File: config.mk
export PLATFORM = ihp-sg13g2
export DESIGN_NAME = seg_scan_ctrl_flat
export DESIGN_NICKNAME = d
export VERILOG_FILES = /design/src/rtl/seg_scan_ctrl_pkg.sv /design/src/rtl/seg_scan_ctrl_if.sv /design/src/rtl/seg_scan_ctrl_prescaler.sv /design/src/rtl/seg_scan_ctrl.sv /design/src/flat_wrapper.sv
export SDC_FILE = /design/constraint.sdc
export NUM_CORES = 1
export LEC_CHECK = 0
export BUFFER_PORTS_ARGS = -buffer_cell sg13g2_buf_1
export CAP_MARGIN = 5
export CORE_ASPECT_RATIO = 0.7
export CORE_MARGIN = 18
export CORE_UTILIZATION = 35
export CTS_CLUSTER_DIAMETER = 40
export DETAILED_ROUTE_END_ITERATION = 10
export GPL_TIMING_DRIVEN = 0
export MAX_ROUTING_LAYER = Metal4
export SKIP_LAST_GASP = 1
export SYNTH_ARGS = -nofsm -noshare
export SYNTH_HDL_FRONTEND = slang
export SYNTH_SLANG_ARGS = --single-unit
export TNS_END_PERCENT = 50
File: constraint.sdc
create_clock -name clk -period 4.86 [get_ports clk]
set_clock_uncertainty 0.2 [all_clocks]
set_input_delay 0.243 -clock clk [delete_from_list [all_inputs] [get_ports clk]]
set_output_delay 0.243 -clock clk [all_outputs]
set_load 0.01 [all_outputs]
File: src/rtl/seg_scan_ctrl_pkg.sv
// seg_pkg: shared constants, slot state encoding and the leading-zero helper
// for the seven-segment scan controller.
// Optional feature macro used by the block: SEG_SCAN_BLINK_EN.
package seg_pkg;

    localparam int unsigned NIB_W      = 4;
    localparam int unsigned MAX_DIGITS = 16;
    localparam int unsigned LZ_VEC_W   = NIB_W * MAX_DIGITS;

    // Common-anode display: a high anode enable switches the digit off.
    localparam logic ANODE_OFF = 1'b1;

    typedef logic [0:0] slot_state_t;
    localparam slot_state_t ST_GAP   = 1'b0;
    localparam slot_state_t ST_DRIVE = 1'b1;

    // 1 when digit idx and every more significant digit are zero; digit 0 never blanks.
    // Digits beyond the real display width arrive zero-extended, so they never block blanking.
    function automatic logic lz_flag(input logic [LZ_VEC_W-1:0] digits,
                                     input int unsigned          idx);
        logic all_zero;
        all_zero = 1'b1;
        for (int unsigned i = 0; i < MAX_DIGITS; i++) begin
            if ((i >= idx) && (digits[NIB_W*i +: NIB_W] != '0)) begin
                all_zero = 1'b0;
            end
        end
        return (idx != 0) && all_zero;
    endfunction

endpackage

File: src/rtl/seg_scan_ctrl_if.sv
// seg_scan_ctrl_if: datapath-side and pin-side signals of the scan controller.
//   master: drives en, lz_en, load, bcd_value (and blink_mask); observes outputs.
//   slave : the controller itself.
// blink_mask exists only when SEG_SCAN_BLINK_EN is defined.
interface seg_scan_ctrl_if #(
    parameter int unsigned DIGITS = 4
);
    import seg_pkg::*;

    logic                      en;
    logic                      lz_en;
    logic                      load;
    logic [NIB_W*DIGITS-1:0]   bcd_value;
    logic [NIB_W-1:0]          bcd_out;
    logic                      leading_zero;
    logic [DIGITS-1:0]         an_n;
    logic                      frame_done;
    logic                      pending;
`ifdef SEG_SCAN_BLINK_EN
    logic [DIGITS-1:0]         blink_mask;
`endif

    modport master (
        output en, lz_en, load, bcd_value,
`ifdef SEG_SCAN_BLINK_EN
        output blink_mask,
`endif
        input  bcd_out, leading_zero, an_n, frame_done, pending
    );

    modport slave (
        input  en, lz_en, load, bcd_value,
`ifdef SEG_SCAN_BLINK_EN
        input  blink_mask,
`endif
        output bcd_out, leading_zero, an_n, frame_done, pending
    );

endinterface

File: src/rtl/seg_scan_ctrl_prescaler.sv
// seg_prescaler: modulo-MOD counter that advances while en=1 and holds otherwise.
//   clk, reset_n : clock and synchronous active-low reset
//   en           : count enable
//   cnt          : registered count 0..MOD-1
//   tc_c         : combinational terminal count (en and cnt == MOD-1)
module seg_prescaler #(
    parameter  int unsigned MOD = 4,
    localparam int unsigned W   = (MOD > 1) ? $clog2(MOD) : 1
) (
    input  logic         clk,
    input  logic         reset_n,
    input  logic         en,
    output logic [W-1:0] cnt,
    output logic         tc_c
);

    localparam logic [W-1:0] LAST = W'(MOD - 1);

    assign tc_c = en && (cnt == LAST);

    // Wrap at the terminal count, hold while disabled.
    always_ff @(posedge clk) begin
        if (!reset_n) begin
            cnt <= '0;
        end else if (en) begin
            cnt <= tc_c ? '0 : cnt + W'(1);
        end
    end

endmodule

File: src/rtl/seg_scan_ctrl.sv
// seg_scan_ctrl: time-multiplexed scan controller for a common-anode display.
//   clk, reset_n : clock and synchronous active-low reset
//   bus (slave)  : en, lz_en, load, bcd_value in; bcd_out, leading_zero,
//                  an_n, frame_done, pending out (all registered)
// Parameters: DIGITS, SCAN_DIV (cycles per slot, >= GAP+1), GAP (blank cycles).
// Optional macro SEG_SCAN_BLINK_EN adds blink_mask and a 64-frame blink phase.
module seg_scan_ctrl
    import seg_pkg::*;
#(
    parameter int unsigned DIGITS   = 4,
    parameter int unsigned SCAN_DIV = 50000,
    parameter int unsigned GAP      = 2
) (
    input  logic             clk,
    input  logic             reset_n,
    seg_scan_ctrl_if.slave   bus
);

    localparam int unsigned CW = (SCAN_DIV > 1) ? $clog2(SCAN_DIV) : 1;
    localparam int unsigned IW = (DIGITS > 1) ? $clog2(DIGITS) : 1;
    localparam int unsigned VW = NIB_W * DIGITS;
    localparam logic [CW-1:0]     GAP_C    = CW'(GAP);
    localparam logic [DIGITS-1:0] ALL_OFF  = {DIGITS{ANODE_OFF}};

    logic [CW-1:0] cnt;
    logic [IW-1:0] idx;
    logic          slot_end_c;
    logic          frame_end_c;

    // Slot prescaler, and digit index stepping once per slot.
    seg_prescaler #(.MOD(SCAN_DIV)) u_slot (
        .clk(clk), .reset_n(reset_n), .en(bus.en), .cnt(cnt), .tc_c(slot_end_c)
    );
    seg_prescaler #(.MOD(DIGITS)) u_digit (
        .clk(clk), .reset_n(reset_n), .en(slot_end_c), .cnt(idx), .tc_c(frame_end_c)
    );

    slot_state_t       st, st_nxt;
    logic [DIGITS-1:0] an_n_q, an_n_nxt;
    logic [NIB_W-1:0]  bcd_q, bcd_nxt;
    logic              lz_q, lz_nxt;
    logic              fd_q, fd_nxt;
    logic              pend_q, pend_nxt;
    logic [VW-1:0]     shadow, shadow_nxt;
    logic [VW-1:0]     disp, disp_nxt;
`ifdef SEG_SCAN_BLINK_EN
    logic [5:0]        blink_cnt, blink_cnt_nxt;
    logic              phase, phase_nxt;
`endif

    // State and output registers.
    always_ff @(posedge clk) begin
        if (!reset_n) begin
            st     <= ST_GAP;
            an_n_q <= ALL_OFF;
            bcd_q  <= '0;
            lz_q   <= 1'b0;
            fd_q   <= 1'b0;
            pend_q <= 1'b0;
            shadow <= '0;
            disp   <= '0;
`ifdef SEG_SCAN_BLINK_EN
            blink_cnt <= '0;
            phase     <= 1'b0;
`endif
        end else begin
            st     <= st_nxt;
            an_n_q <= an_n_nxt;
            bcd_q  <= bcd_nxt;
            lz_q   <= lz_nxt;
            fd_q   <= fd_nxt;
            pend_q <= pend_nxt;
            shadow <= shadow_nxt;
            disp   <= disp_nxt;
`ifdef SEG_SCAN_BLINK_EN
            blink_cnt <= blink_cnt_nxt;
            phase     <= phase_nxt;
`endif
        end
    end

    // Slot FSM, double-buffer commit and next output values.
    always_comb begin
        st_nxt     = st;
        an_n_nxt   = an_n_q;
        bcd_nxt    = bcd_q;
        lz_nxt     = lz_q;
        fd_nxt     = 1'b0;
        pend_nxt   = pend_q;
        shadow_nxt = shadow;
        disp_nxt   = disp;
`ifdef SEG_SCAN_BLINK_EN
        blink_cnt_nxt = blink_cnt;
        phase_nxt     = phase;
`endif

        if (bus.load) begin
            shadow_nxt = bus.bcd_value;
            pend_nxt   = 1'b1;
        end

        // A load coinciding with frame end bypasses the shadow.
        if (frame_end_c) begin
            fd_nxt   = 1'b1;
            pend_nxt = 1'b0;
            if (bus.load) begin
                disp_nxt = bus.bcd_value;
            end else if (pend_q) begin
                disp_nxt = shadow;
            end
`ifdef SEG_SCAN_BLINK_EN
            blink_cnt_nxt = blink_cnt + 6'(1);
            if (blink_cnt == 6'd63) begin
                phase_nxt = ~phase;
            end
`endif
        end

        if (!bus.en) begin
            st_nxt   = ST_GAP;
            an_n_nxt = ALL_OFF;
        end else begin
            // Digit data is latched at slot start so it is stable through GAP.
            if (cnt == '0) begin
                bcd_nxt = disp[NIB_W*idx +: NIB_W];
                lz_nxt  = bus.lz_en && lz_flag(LZ_VEC_W'(disp), 32'(idx));
            end
            st_nxt = (cnt < GAP_C) ? ST_GAP : ST_DRIVE;
            case (st_nxt)
                ST_DRIVE: begin
                    an_n_nxt = ~(DIGITS'(1) << idx);
`ifdef SEG_SCAN_BLINK_EN
                    if (phase && bus.blink_mask[idx]) begin
                        an_n_nxt = ALL_OFF;
                    end
`endif
                end
                default: an_n_nxt = ALL_OFF;
            endcase
        end
    end

    assign bus.an_n         = an_n_q;
    assign bus.bcd_out      = bcd_q;
    assign bus.leading_zero = lz_q;
    assign bus.frame_done   = fd_q;
    assign bus.pending      = pend_q;

endmodule

File: src/flat_wrapper.sv
// flat-port wrapper written by rule: the top's interface ports become plain ports
module seg_scan_ctrl_flat import seg_pkg::*;
#(
    parameter int unsigned DIGITS   = 4,
    parameter int unsigned SCAN_DIV = 50000,
    parameter int unsigned GAP      = 2
)
  (clk, reset_n, bus_en, bus_lz_en, bus_load, bus_bcd_value, bus_bcd_out, bus_leading_zero, bus_an_n, bus_frame_done, bus_pending);
  seg_scan_ctrl_if #(.DIGITS(DIGITS)) bus_i ();
  input  logic clk;
  input  logic reset_n;
  input wire logic [$bits(bus_i.en)-1:0] bus_en;
  input wire logic [$bits(bus_i.lz_en)-1:0] bus_lz_en;
  input wire logic [$bits(bus_i.load)-1:0] bus_load;
  input wire logic [$bits(bus_i.bcd_value)-1:0] bus_bcd_value;
  output wire logic [$bits(bus_i.bcd_out)-1:0] bus_bcd_out;
  output wire logic [$bits(bus_i.leading_zero)-1:0] bus_leading_zero;
  output wire logic [$bits(bus_i.an_n)-1:0] bus_an_n;
  output wire logic [$bits(bus_i.frame_done)-1:0] bus_frame_done;
  output wire logic [$bits(bus_i.pending)-1:0] bus_pending;
  assign bus_i.en = bus_en;
  assign bus_i.lz_en = bus_lz_en;
  assign bus_i.load = bus_load;
  assign bus_i.bcd_value = bus_bcd_value;
  assign bus_bcd_out = bus_i.bcd_out;
  assign bus_leading_zero = bus_i.leading_zero;
  assign bus_an_n = bus_i.an_n;
  assign bus_frame_done = bus_i.frame_done;
  assign bus_pending = bus_i.pending;
  seg_scan_ctrl #(.DIGITS(DIGITS), .SCAN_DIV(SCAN_DIV), .GAP(GAP)) u_core (.clk(clk), .reset_n(reset_n), .bus(bus_i));
endmodule
### Word-level counts from Yosys, hierarchy flattened

Cells that the tools add are included.

* flip-flop bits (word level): 61
* input bits: 21
* output and inout bits: 11

* add/sub/neg operators: 2
* magnitude comparators: 4
* equality and inequality tests: 2
* shifts and indexed selects: 2
* mux-type cells: 11
* bitwise gates (word level): 3
* reduce and logical (&&, ||, !) cells: 18

Operators with widths (number)
* 16-bit two-way mux: 3
* 16-bit by 1-bit adder with 16-bit output (second input constant): 1
* 16-bit == test (second input constant): 1
* 16-bit zero test: 1
* 16-bit by 2-bit less-than comparator with 1-bit output (second input constant): 1
* 4-bit nonzero test: 4
* 16-bit by 5-bit variable part select with 4-bit output: 1
* 1-bit logical AND: 7
* 1-bit two-way mux: 7
* 1-bit by 2-bit >= comparator with 1-bit output (first input constant): 2
* 4-bit NOT: 1
* 2-bit AND reduction: 2
* 2-bit nonzero test: 2
* 1-bit by 2-bit left shift with 4-bit output (first input constant): 1
* 3-bit OR reduction: 1
* 2-bit by 1-bit adder with 2-bit output (second input constant): 1
* 2-bit == test (second input constant): 1
* 2-bit >= comparator (first input constant): 1
* 2-bit two-way mux: 1
* 1-bit NOT: 2
* 2-bit OR reduction: 1

### Depth between registers and ports, before layout

Gate-level depths: netlist of run 1.

* depth in word-level cells: 10
* gate-level depth with buffers: 7
* gate-level depth less buffers: 5

### By module

Synthesis of run 1 repeated with hierarchy kept, for this count alone.

* cells, all modules: 283
* area, all modules: 5419.6 um^2

By module, submodules not included
* seg_scan_ctrl: instances 1, cells each 179, area an instance 3657.8 um^2, sequential area each 2106.5 um^2
* seg_prescaler at u_core.u_slot: instances 1, cells each 94, area an instance 1573.1 um^2, sequential area each 783.8 um^2
* seg_prescaler at u_core.u_digit: instances 1, cells each 10, area an instance 188.7 um^2, sequential area each 98.0 um^2

### Worst setup path after synthesis of run 1

OpenSTA, ideal clock, no wires.

* path kind: input port to flip-flop
* start: input bus_en
* end: register u_core.disp[10]
* data arrival time: 1.237 ns
* required time: 4.533 ns
* setup slack: 3.296 ns
* stages: 7
* cell sequence: and4_1 buf_1 nand4_1 nor4_2 buf_8 nand2_1 o21ai_1

* cells in the longest elaborated chain, start to end: 3

RTL lines
* start: declaration: line flat_wrapper.sv:12 `input wire logic [$bits(bus_i.en)-1:0] bus_en;`
* 1-bit logical AND (2 in series): line seg_scan_ctrl_prescaler.sv:19 `assign tc_c = en && (cnt == LAST);`
* 2-bit AND reduction (no source line)
* end signal: assignment: line seg_scan_ctrl.sv:74 `disp <= disp_nxt;`
* end: declaration: line seg_scan_ctrl.sv:45 `logic [VW-1:0] disp, disp_nxt;`

Every way passes these cells.
A chain may end at the register's enable or synchronous reset.

### Worst setup path after layout of run 1

* start: register u_core.u_slot.cnt[7]
* end: register u_core.disp[14]

* cells in the longest elaborated chain, start to end: 4

RTL lines
* start: declaration: line seg_scan_ctrl_prescaler.sv:13 `output logic [W-1:0] cnt,`
* start signal: assignment: line seg_scan_ctrl_prescaler.sv:26 `cnt <= tc_c ? '0 : cnt + W'(1);`
* 16-bit == test: line seg_scan_ctrl_prescaler.sv:19
* 1-bit logical AND (2 in series): line seg_scan_ctrl_prescaler.sv:19
* 2-bit AND reduction (no source line)

Every way passes these cells.

==> flow_summary.yaml, run 1 <==
synth:
  yosys_warnings: 1
  ys_ff_latch: 61
  syn_area_um2: 5231
  synth.top_cell.area_share_pct: 57.13
  syn_inst: 289
  avgSynthCellArea_um2: 18.10
  netlist-cell-type-count: 25
  synthTopCellsByArea: "dfrbpq_1 (57%), nand2_1 (7.9%), o21ai_1 (4.0%)"
  synth_top_area_cell: "dfrbpq_1"
  ys_seq_area_share_pct: 57.13
detailed_routing:
  drc: 0
  route.detailed.wl_per_inst_um: 22.47
  metal4_length_um: 58
  drt-metal2-wl_um: 4674
  dr.first_iter.drc_count: 115
  route.metal3.wl_um: 4975
  wl_um: 9707
  first_pass_iters: 4
  drtAntennaViolNets: 0
  num_vias: 2235
  viasPerCell: 5.174
floorplan:
  die_h_um: 138.3
  n_tap_cell: 0
  start_util_pct: 36.60
  core-area_um2: 14290
  io_pins: 32
  dieArea_um2: 25180
  die_w_um: 182.1
  rows: 26
cts:
  root_buffer: "buf_8"
  cts_tree: "done"
  numCtsBuffers: 17
  clk_pin_slew_ns: 0.03
  htreeDepth: 4
  clockBufferDepth: 2
  clock_latency_ns: 0.29
  clkSinkCount: 61
power:
  internal_power_mw: 1.199
  seqPwrFrac_pct: 48.9
  clockPowerShare_pct: 47.9
  swShare_pct: 14.81
  combPwrFrac_pct: 3.2
  leakage_nw: 496.0
  p_per_area_nw_per_um2: 199.8
  p_switching_uw: 208.4
  ir_drop_mv: 1.690
setup_path:
  start_kind: "flip-flop"
  r2r_slack_ns: 2.72
  arrival_ns: 2.11
  critPathLaunch: "u_core.u_slot.cnt[7]"
  r2r-end: "u_core.disp[14]"
  crit_type: "reg2reg"
  worstPathMaxFanout: 8
  reg2reg_from: "u_core.u_slot.cnt[7]"
  endpoint_kind: "flip-flop"
  reg2regPathDepth: 9
  required_ns: 4.83
placed_design:
  dp_slack_ns: 2.663
  io_buffers: 29
  place.gp.congestion: 0.5902
  hpwl_um: 7794
timing:
  post-route-period-util_pct: 44.04
  setup_viol: 0
  final_hold_viol_count: 0
  tightest_slew_ns: 0.4022
  drv_slew: 0
  tns_ns: 0
  finalCriticalPeriod_ns: 2.140
  relSlewSlack_pct: 83.96
  fin_hold_ws_ns: 0.03054
  fmax_mhz: 467.3
  worst_slack_ns: 2.720
  rsz0062_at_grt: "false"
  drv_fanout: 1
layout:
  area_delta_synth_final_pct: 34.65
  nets: 452
  nFillCells: 834
  antennaDiodeCount: 0
  mostFrequentLayoutCells: "buf_1 (61), dfrbpq_1 (61), tiehi (61), nand2_1 (57)"
  post_route_cells_drive_above_1_share_pct: 6.019
hold_path:
  hold_path_end: "u_core.bus.leading_zero"
  hold_path_class: "in2reg"
  whs_path_depth: 4
  hp-start: "bus_lz_en"
grt:
  grtUsageTotal_pct: 7.731
  grt_pass1_vias: 2556
  antenna_found_initial: 0
  overflow: 0
  grt_pass1_wl_um: 15820
  grt_max_degree: 17
run_status:
  status: "finished with violations"
  violations: "max-fanout violations"
run:
  cap_violations: 0
power groups by stage:
| stage | combinational [mW] | clock (mW) | sequential (mW) |
|---|---|---|---|
| finish | 0.0450 | 0.674 | 0.689 |
| global route | 0.0515 | 0.703 | 0.689 |
| CTS | 0.0447 | 0.683 | 0.689 |
| detailed placement | 0.0363 | 0 | 0.694 |
| global placement | 0.0327 | 0 | 0.694 |
| floorplan | 0.0230 | 0 | 0.694 |
cell type report:
cell class | count | area, um2 | area share, %
Clock buffer | 17 | 749.3 | 10.64
Clock inverter | 3 | 16.33 | 0.2318
Timing Repair Buffer | 63 | 611.5 | 8.681
Tie cell | 61 | 442.7 | 6.285
Buffer | 19 | 203.2 | 2.885
Sequential cell | 61 | 2988 | 42.43
Multi-Input combinational cell | 206 | 2021 | 28.70
Inverter | 2 | 10.89 | 0.1546
worst max path at each step:
stage | to | slack, ns | cells past startpoint
2_1_floorplan | u_core.disp[10] | 3.30 | 7
3_3_place_gp | u_core.disp[14] | 2.92 | 8
3_5_place_dp | u_core.disp[14] | 2.66 | 9
4_1_cts | u_core.disp[15] | 2.72 | 9
5_1_grt | u_core.disp[7] | 2.56 | 9
6_report | u_core.disp[14] | 2.72 | 9
critical path: stages, from the launching register on:
cell	delay, ns
dfrbpq_1	0.18
buf_8	0.08
buf_1	0.13
or4_1	0.27
or4_1	0.25
nor4_2	0.38
buf_8	0.17
buf_1	0.19
nand2_2	0.11
o21ai_1	0.05
routing by layer:
metal   vias up  part of all wire (%)  global-route usage [%]
Metal5        -                     0                       -
Metal4        0                  0.60                       0
Metal1     1256                     -                       -
Metal2      964                    48                   11.72
Metal3       15                    51                   10.59
through the flow:
stage,power (mW),cells,instance area (um2),utilization (%)
6_report,1.407,432,7044,49.28
4_1_cts,1.416,432,7044,49.28
3_3_place_gp,0.7266,378,5877,41.11
5_1_grt,1.443,432,7044,49.28
2_1_floorplan,0.7165,349,5666,-
3_5_place_dp,0.7304,395,6000,41.98
cell usage after synthesis, drive strengths merged:
cell    instances
a21o            1
a21oi          16
and2            6
and3            2
and4            3
buf            19
dfrbpq         61
inv             2
mux4            4
nand2          61
nand2b         16
nand3          12
nand4           6
nor2           23
nor3            4
nor4            6
o21ai          23
or2             2
or4             4
tiehi           1
xnor2           5
xor2           12
state kept, by name (all words and copies together), names as in the netlist:
signal	cells
u_core.disp	16
u_core.u_digit.cnt	2
u_core.shadow	16
u_core.bus.frame_done	1
u_core.bus.leading_zero	1
u_core.u_slot.cnt	16
u_core.bus.an_n	4
u_core.bus.pending	1
u_core.bus.bcd_out	4
timing repair:
action	CTS	global route
hold endpoints to repair	17	0
resized for setup	0	0
hold buffers	17	0
setup buffers	0	0
logic make-up (layout without fill, tap and decap cells):
group	count (synthesis)	in the layout	share of synthesized area (%)
compound gates	40	40	7.007
xor+xnor	17	17	4.717
buf+inv	21	104	4.093
flops	61	61	57.13
mux	4	4	2.914
other cells	1	61	0.1387
simple gates	145	145	24.00
Note: power is estimated with default switching activity, not from simulation.
==> run 2: changes to the inputs <==
--- a/config.mk
+++ b/config.mk
@@ -5,6 +5,7 @@
 export SDC_FILE = /design/constraint.sdc
 export NUM_CORES = 1
 export LEC_CHECK = 0
+export ABC_AREA = 1
 export BUFFER_PORTS_ARGS = -buffer_cell sg13g2_buf_1
 export CAP_MARGIN = 5
 export CORE_ASPECT_RATIO = 0.7
==> constraint.sdc (replaced) <==
create_clock -name clk -period 1.9 [get_ports clk]
set_clock_uncertainty 0.2 [all_clocks]
set_input_delay 0.095 -clock clk [delete_from_list [all_inputs] [get_ports clk]]
set_output_delay 0.095 -clock clk [all_outputs]
set_load 0.01 [all_outputs]
==> run 2 against run 1 <==
  * The run still ends with max-fanout violations unresolved
  * Cell area is 2.1% higher
  * Highest routed layer unchanged
  * Total power grew to 2.6 times the previous value
  * Global-route usage hardly changed
  * Largest cell class unchanged
  * Critical path type unchanged
  * Sequential power grew to 2.6 times the previous value
  * Sequential cell count stayed put
  * Largest power group unchanged
==> flow_summary.yaml, run 2 <==
detailed_routing:
  wl_um: 9717
  first_pass_iters: 4
  num_vias: 2401
  dr.first_iter.drc_count: 106
  route.detailed.wl_per_inst_um: 20.76
  drc: 0
  metal4_length_um: 273
  drt-metal2-wl_um: 4639
  drtAntennaViolNets: 0
  route.metal3.wl_um: 4805
  viasPerCell: 5.130
synth:
  avgSynthCellArea_um2: 16.55
  synthTopCellsByArea: "dfrbpq_1 (57%), nor2_1 (7.0%), nand2_1 (4.7%)"
  muxShareOfSynthArea_pct: 0
  synth.top_cell.area_share_pct: 56.78
  synth_compound_area_share_pct: 10.34
  ys_seq_area_share_pct: 56.78
  synth_comb_area_leader: "simple AND/OR/NAND/NOR gates"
  yosys_warnings: 1
  syn_inst: 318
  netlist-cell-type-count: 28
  ys_ff_latch: 61
  syn_area_um2: 5264
  yosysMostFrequentCell: "dfrbpq_1"
  synthSimpleGateAreaFrac_pct: 27.72
  synth_top_area_cell: "dfrbpq_1"
  synth-xor-area-share_pct: 0.2758
  synth_commonest_cells: "dfrbpq_1 (61), nor2_1 (51), nand2_1 (34)"
  synthFlopType: "dfrbpq_1"
setup_path:
  reg2regPathDepth: 10
  crit_type: "reg2reg"
  start_kind: "flip-flop"
  r2r-end: "u_core.disp[5]"
  reg2reg_from: "u_core.u_slot.cnt[10]"
  endpoint_kind: "flip-flop"
  required_ns: 1.87
  arrival_ns: 1.75
  worstPathMaxFanout: 6
  r2r_slack_ns: 0.12
timing:
  fmax_mhz: 561.7
  worst_slack_ns: 0.1198
  fin_hold_ws_ns: 0.1074
  final_hold_viol_count: 0
  drv_slew: 0
  finalCriticalPeriod_ns: 1.780
  rsz0062_at_grt: "true"
  post-route-period-util_pct: 93.69
  drv_fanout: 1
  tightest_slew_ns: 0.2612
  relSlewSlack_pct: 89.58
  setup_viol: 0
cts:
  clock_latency_ns: 0.29
  numCtsBuffers: 17
  htreeDepth: 4
  cts_tree: "done"
  root_buffer: "buf_8"
  clockBufferDepth: 2
  clk_pin_slew_ns: 0.03
  clkSinkCount: 61
layout:
  antennaDiodeCount: 0
  post_route_cells_drive_above_1_share_pct: 10.68
  final_util_pct: 50.15
  nFillCells: 836
  area_delta_synth_final_pct: 36.64
  nets: 488
  top_regs: "u_core.disp (16), u_core.shadow (16), u_core.u_slot.cnt (16)"
  final_cell_area_um2: 7192
  mostFrequentLayoutCells: "dfrbpq_1 (61), tiehi (61), nor2_1 (51), buf_1 (51), nand2_1 (34)"
placed_design:
  placed_area_um2: 5997
  io_buffers: 31
  hpwl_um: 7490
  dp_slack_ns: -0.1111
  place.gp.congestion: 0.5765
grt:
  grt_max_degree: 17
  grtUsageTotal_pct: 7.718
  grt_pass1_wl_um: 15750
  antenna_found_initial: 0
  grt_pass1_vias: 2582
  overflow: 0
run_status:
  violations: "max-fanout violations"
  status: "finished with violations"
floorplan:
  io_pins: 32
  die_w_um: 182.6
  rows: 26
  core-area_um2: 14340
  dieArea_um2: 25300
  start_util_pct: 36.70
  die_h_um: 138.6
  n_tap_cell: 0
power:
  combPwrFrac_pct: 3.8
  seqPwrFrac_pct: 48.4
  ir_drop_mv: 33.93
  leakage_nw: 490.2
  internal_power_mw: 3.089
  power_mw: 3.641
  clockPowerShare_pct: 47.8
  p_per_area_nw_per_um2: 506.3
  p_switching_uw: 551.3
  swShare_pct: 15.14
hold_path:
  hold_path_class: "reg2reg"
  whs_path_depth: 2
  hold_path_end: "u_core.disp[0]"
  hp-start: "u_core.disp[0]"
run:
  cap_violations: 0
## run 2: cell types whose count changed in the layout (fill, tap and decap cells not counted), sizes merged, moves of 6 or more
cell / delta
a21oi: +11
nor2: +28
nand3: -6
nor3: +18
inv: +24
a22oi: +6
xor2: -12
buf: -7
nand2: -26
nand2b: +20
## run 2: timing repair
| action | in CTS | in global routing |
|---|---|---|
| endpoints found under the hold margin | 47 | 0 |
| pin swaps | 1 | 5 |
| hold buffers | 22 | 0 |
| setup buffers | 2 | 5 |
| setup endpoints to repair | 8 | 17 |
| gates resized for setup | 0 | 3 |
## run 2: layer usage
layer / GRT usage, % / share of wire (%) / vias to the layer above
Metal1: - / - / 1327
Metal2: 12.80 / 48 / 1034
Metal3: 9.739 / 49 / 40
Metal4: 0 / 2.8 / 0
Metal5: - / 0 / -
## run 2: metrics by stage
stage / setup TNS (ns) / instances
6_report: 0 / 468
5_1_grt: -0.1233 / 468
4_1_cts: 0 / 463
3_5_place_dp: -0.8098 / 419
3_3_place_gp: 0 / 409
2_1_floorplan: 0 / 378
## run 2: final cells by class
type | instances | area [um2] | area share [%]
buffer | 10 | 96.16 | 1.337
clock buffer | 17 | 749.3 | 10.42
clock inverter | 3 | 16.33 | 0.2270
inverter | 26 | 154.2 | 2.144
multi-input combinational | 220 | 2018 | 28.05
sequential | 61 | 2988 | 41.55
tie | 61 | 442.7 | 6.155
timing repair buffer | 70 | 727.6 | 10.12
## run 2: worst max-delay path by stage
stage | start | slack [ns] | endpoint
6_report | u_core.u_slot.cnt[10] | 0.12 | u_core.disp[5]
5_1_grt | u_core.u_slot.cnt[10] | -0.03 | u_core.disp[1]
4_1_cts | u_core.u_slot.cnt[12] | 0.02 | u_core.disp[12]
3_5_place_dp | u_core.u_slot.cnt[12] | -0.11 | u_core.disp[8]
3_3_place_gp | u_core.u_slot.cnt[12] | 0.15 | u_core.disp[8]
2_1_floorplan | u_core.u_slot.cnt[12] | 0.44 | u_core.disp[10]
## run 2: kinds of logic after synthesis
| group | after synthesis |
|---|---|
| other | 1 |
| AO/OA/AOI/OAI | 54 |
| XOR/XNOR | 1 |
| buffers and inverters | 36 |
| AND/OR/NAND/NOR | 165 |
| flip-flops | 61 |
## run 2: worst max-delay path: stages, from the launching register on
cell and delay (ns):
dfrbpq_1 0.18, inv_1 0.05, nand4_1 0.19, nor4_2 0.22, nand3_1 0.18, nor3_2 0.11, buf_2 0.12, buf_1 0.08
buf_1 0.13, nand2b_1 0.11, a21oi_1 0.08
## run 2: power groups by stage
stage | clock network [mW] | logic (mW) | registers, mW
2_1_floorplan | 0 | 0.0766 | 1.78
3_3_place_gp | 0 | 0.104 | 1.78
3_5_place_dp | 0 | 0.109 | 1.78
4_1_cts | 1.76 | 0.137 | 1.76
5_1_grt | 1.82 | 0.156 | 1.76
6_report | 1.74 | 0.139 | 1.76
==> run 3: changes to the inputs <==
--- a/config.mk
+++ b/config.mk
@@ -10,11 +10,12 @@
 export CAP_MARGIN = 5
 export CORE_ASPECT_RATIO = 0.7
 export CORE_MARGIN = 18
-export CORE_UTILIZATION = 35
+export CORE_UTILIZATION = 52
 export CTS_CLUSTER_DIAMETER = 40
 export DETAILED_ROUTE_END_ITERATION = 10
 export GPL_TIMING_DRIVEN = 0
 export MAX_ROUTING_LAYER = Metal4
+export PLACE_DENSITY = 0.77
 export SKIP_LAST_GASP = 1
 export SYNTH_ARGS = -nofsm -noshare
 export SYNTH_HDL_FRONTEND = slang
==> constraint.sdc (replaced) <==
create_clock -name clk -period 1.9 [get_ports clk]
set_clock_uncertainty 0.2 [all_clocks]
set_input_delay 0 -clock clk [delete_from_list [all_inputs] [get_ports clk]]
set_output_delay 0 -clock clk [all_outputs]
set_load 0.01 [all_outputs]
==> run 3 against run 2 <==
  * The flow still finishes with violations (max-fanout violations)
  * Non-clock buffer count grew 8
  * Combinational power grew 9%
  * Sequential share of layout area grew 1.6 points
  * Total power shrank 20%
  * Sequential power is essentially flat
  * Final cell count grew 1.7%
  * Global-route usage grew 2.7 points
==> flow_summary.yaml, run 3 (synthesized netlist as in run 2, its figures left out) <==
run_status:
  status: "finished with violations"
  violations: "max-fanout violations"
floorplan:
  start_util_pct: 52.75
  io_pins: 32
  rows: 22
  dieArea_um2: 18780
  n_tap_cell: 0
  die_h_um: 120.2
  die_w_um: 156.3
  core-area_um2: 9979
grt:
  grt_pass1_vias: 2565
  grt_pass1_wl_um: 15620
  overflow: 0
  grtUsageTotal_pct: 10.45
  grt_max_degree: 17
  antenna_found_initial: 0
layout:
  mostFrequentLayoutCells: "dfrbpq_1 (61), tiehi (61), buf_1 (54), nor2_1 (51), nand2_1 (34)"
  post_route_cells_drive_above_1_share_pct: 10.50
  antennaDiodeCount: 0
  top_regs: "u_core.disp (16), u_core.shadow (16), u_core.u_slot.cnt (16)"
  nets: 496
  nFillCells: 462
  final_util_pct: 69.47
  area_delta_synth_final_pct: 31.71
detailed_routing:
  metal4_length_um: 198
  first_pass_iters: 4
  route.metal3.wl_um: 4407
  wl_um: 9709
  drc: 0
  num_vias: 2475
  route.detailed.wl_per_inst_um: 20.40
  drtAntennaViolNets: 0
  dr.first_iter.drc_count: 93
  drt-metal2-wl_um: 5103
  topRoutingLayerUsed: "Metal4"
  viasPerCell: 5.200
cts:
  root_buffer: "buf_4"
  clockBufferDepth: 2
  htreeDepth: 4
  clock_latency_ns: 0.33
  clkSinkCount: 61
  numCtsBuffers: 17
  cts_tree: "done"
  clk_pin_slew_ns: 0.03
placed_design:
  io_buffers: 31
  hpwl_um: 7007
  dp_slack_ns: -0.09656
  place.gp.congestion: 0.5785
power:
  p_switching_uw: 431.2
  leakage_nw: 231.2
  swShare_pct: 14.85
  ir_drop_mv: 6.202
  p_per_area_nw_per_um2: 418.7
  seqPwrFrac_pct: 60.7
  combPwrFrac_pct: 5.2
  power_mw: 2.903
  internal_power_mw: 2.471
  clockPowerShare_pct: 34.1
setup_path:
  reg2regPathDepth: 10
  crit_type: "reg2reg"
  start_kind: "flip-flop"
  endpoint_kind: "flip-flop"
  worstPathMaxFanout: 8
  r2r_slack_ns: 0.14
  required_ns: 1.90
  arrival_ns: 1.76
hold_path:
  whs_path_depth: 3
  hold_path_class: "in2reg"
timing:
  post-route-period-util_pct: 92.85
  drv_fanout: 1
  worst_slack_ns: 0.1359
  fmax_mhz: 566.9
  finalCriticalPeriod_ns: 1.764
  tightest_slew_ns: 0.2666
  tns_ns: 0
  relSlewSlack_pct: 89.37
  final_hold_viol_count: 0
  rsz0062_at_grt: "false"
  drv_slew: 0
  setup_viol: 0
run:
  cap_violations: 0
run 3: worst paths after layout:
| path | start | endpoint |
|---|---|---|
| worst min-delay path | reset_n | u_core.bus.frame_done |
| worst max-delay path | u_core.u_slot.cnt[10] | u_core.bus.bcd_out[1] |
| worst min register to register | u_core.disp[0] | u_core.disp[0] |
| worst max register to register | u_core.u_slot.cnt[10] | u_core.bus.bcd_out[1] |
run 3: what timing repair did:
action | CTS | global route
hold buffers | 27 | 0
gates resized for setup | 0 | 2
setup buffers | 3 | 7
pin swaps | 1 | 5
endpoints found under the hold margin | 57 | 0
endpoints found under the setup margin | 9 | 16
cloned | 0 | 0
run 3: final cells by class:
type,count,area [um2],share of cell area (%)
Clock buffer,17,391.9,5.653
Sequential cell,61,2988,43.10
Clock inverter,3,16.33,0.2355
Tie cell,61,442.7,6.386
Inverter,26,154.2,2.225
Timing Repair Buffer,78,825.6,11.91
Buffer,10,96.16,1.387
Multi-Input combinational cell,220,2018,29.10
run 3: power groups by stage:
stage | combinational (mW) | sequential (mW) | clock (mW)
floorplan | 0.0766 | 1.78 | 0
global placement | 0.104 | 1.78 | 0
detailed placement | 0.109 | 1.78 | 0
CTS | 0.146 | 1.76 | 1.00
global route | 0.166 | 1.76 | 1.07
finish | 0.151 | 1.76 | 0.991
run 3: critical path: stages, from the launching register on:
cell,delay (ns)
dfrbpq_1,0.18
inv_1,0.05
nand4_1,0.19
nor4_2,0.21
buf_1,0.12
nand2_1,0.07
nor3_1,0.15
nand2b_1,0.22
nor2_1,0.10
a21oi_1,0.06
nor2_1,0.08
run 3: routing by layer:
metal / vias to the layer above / global-route usage (%)
Metal1: 1353 / -
Metal3: 43 / 12.19
Metal2: 1079 / 18.60
Metal4: 0 / 0
Metal5: - / -
run 3: stage by stage:
step                hold slack (ns)  std cells  cell area, um2
finish                      0.04614        476            6933
global route                0.02119        476            6933
CTS                         0.04196        469            6869
detailed placement        -0.006180        419            5997
global placement          -0.009009        409            5924
floorplan                   -0.1129        378            5699
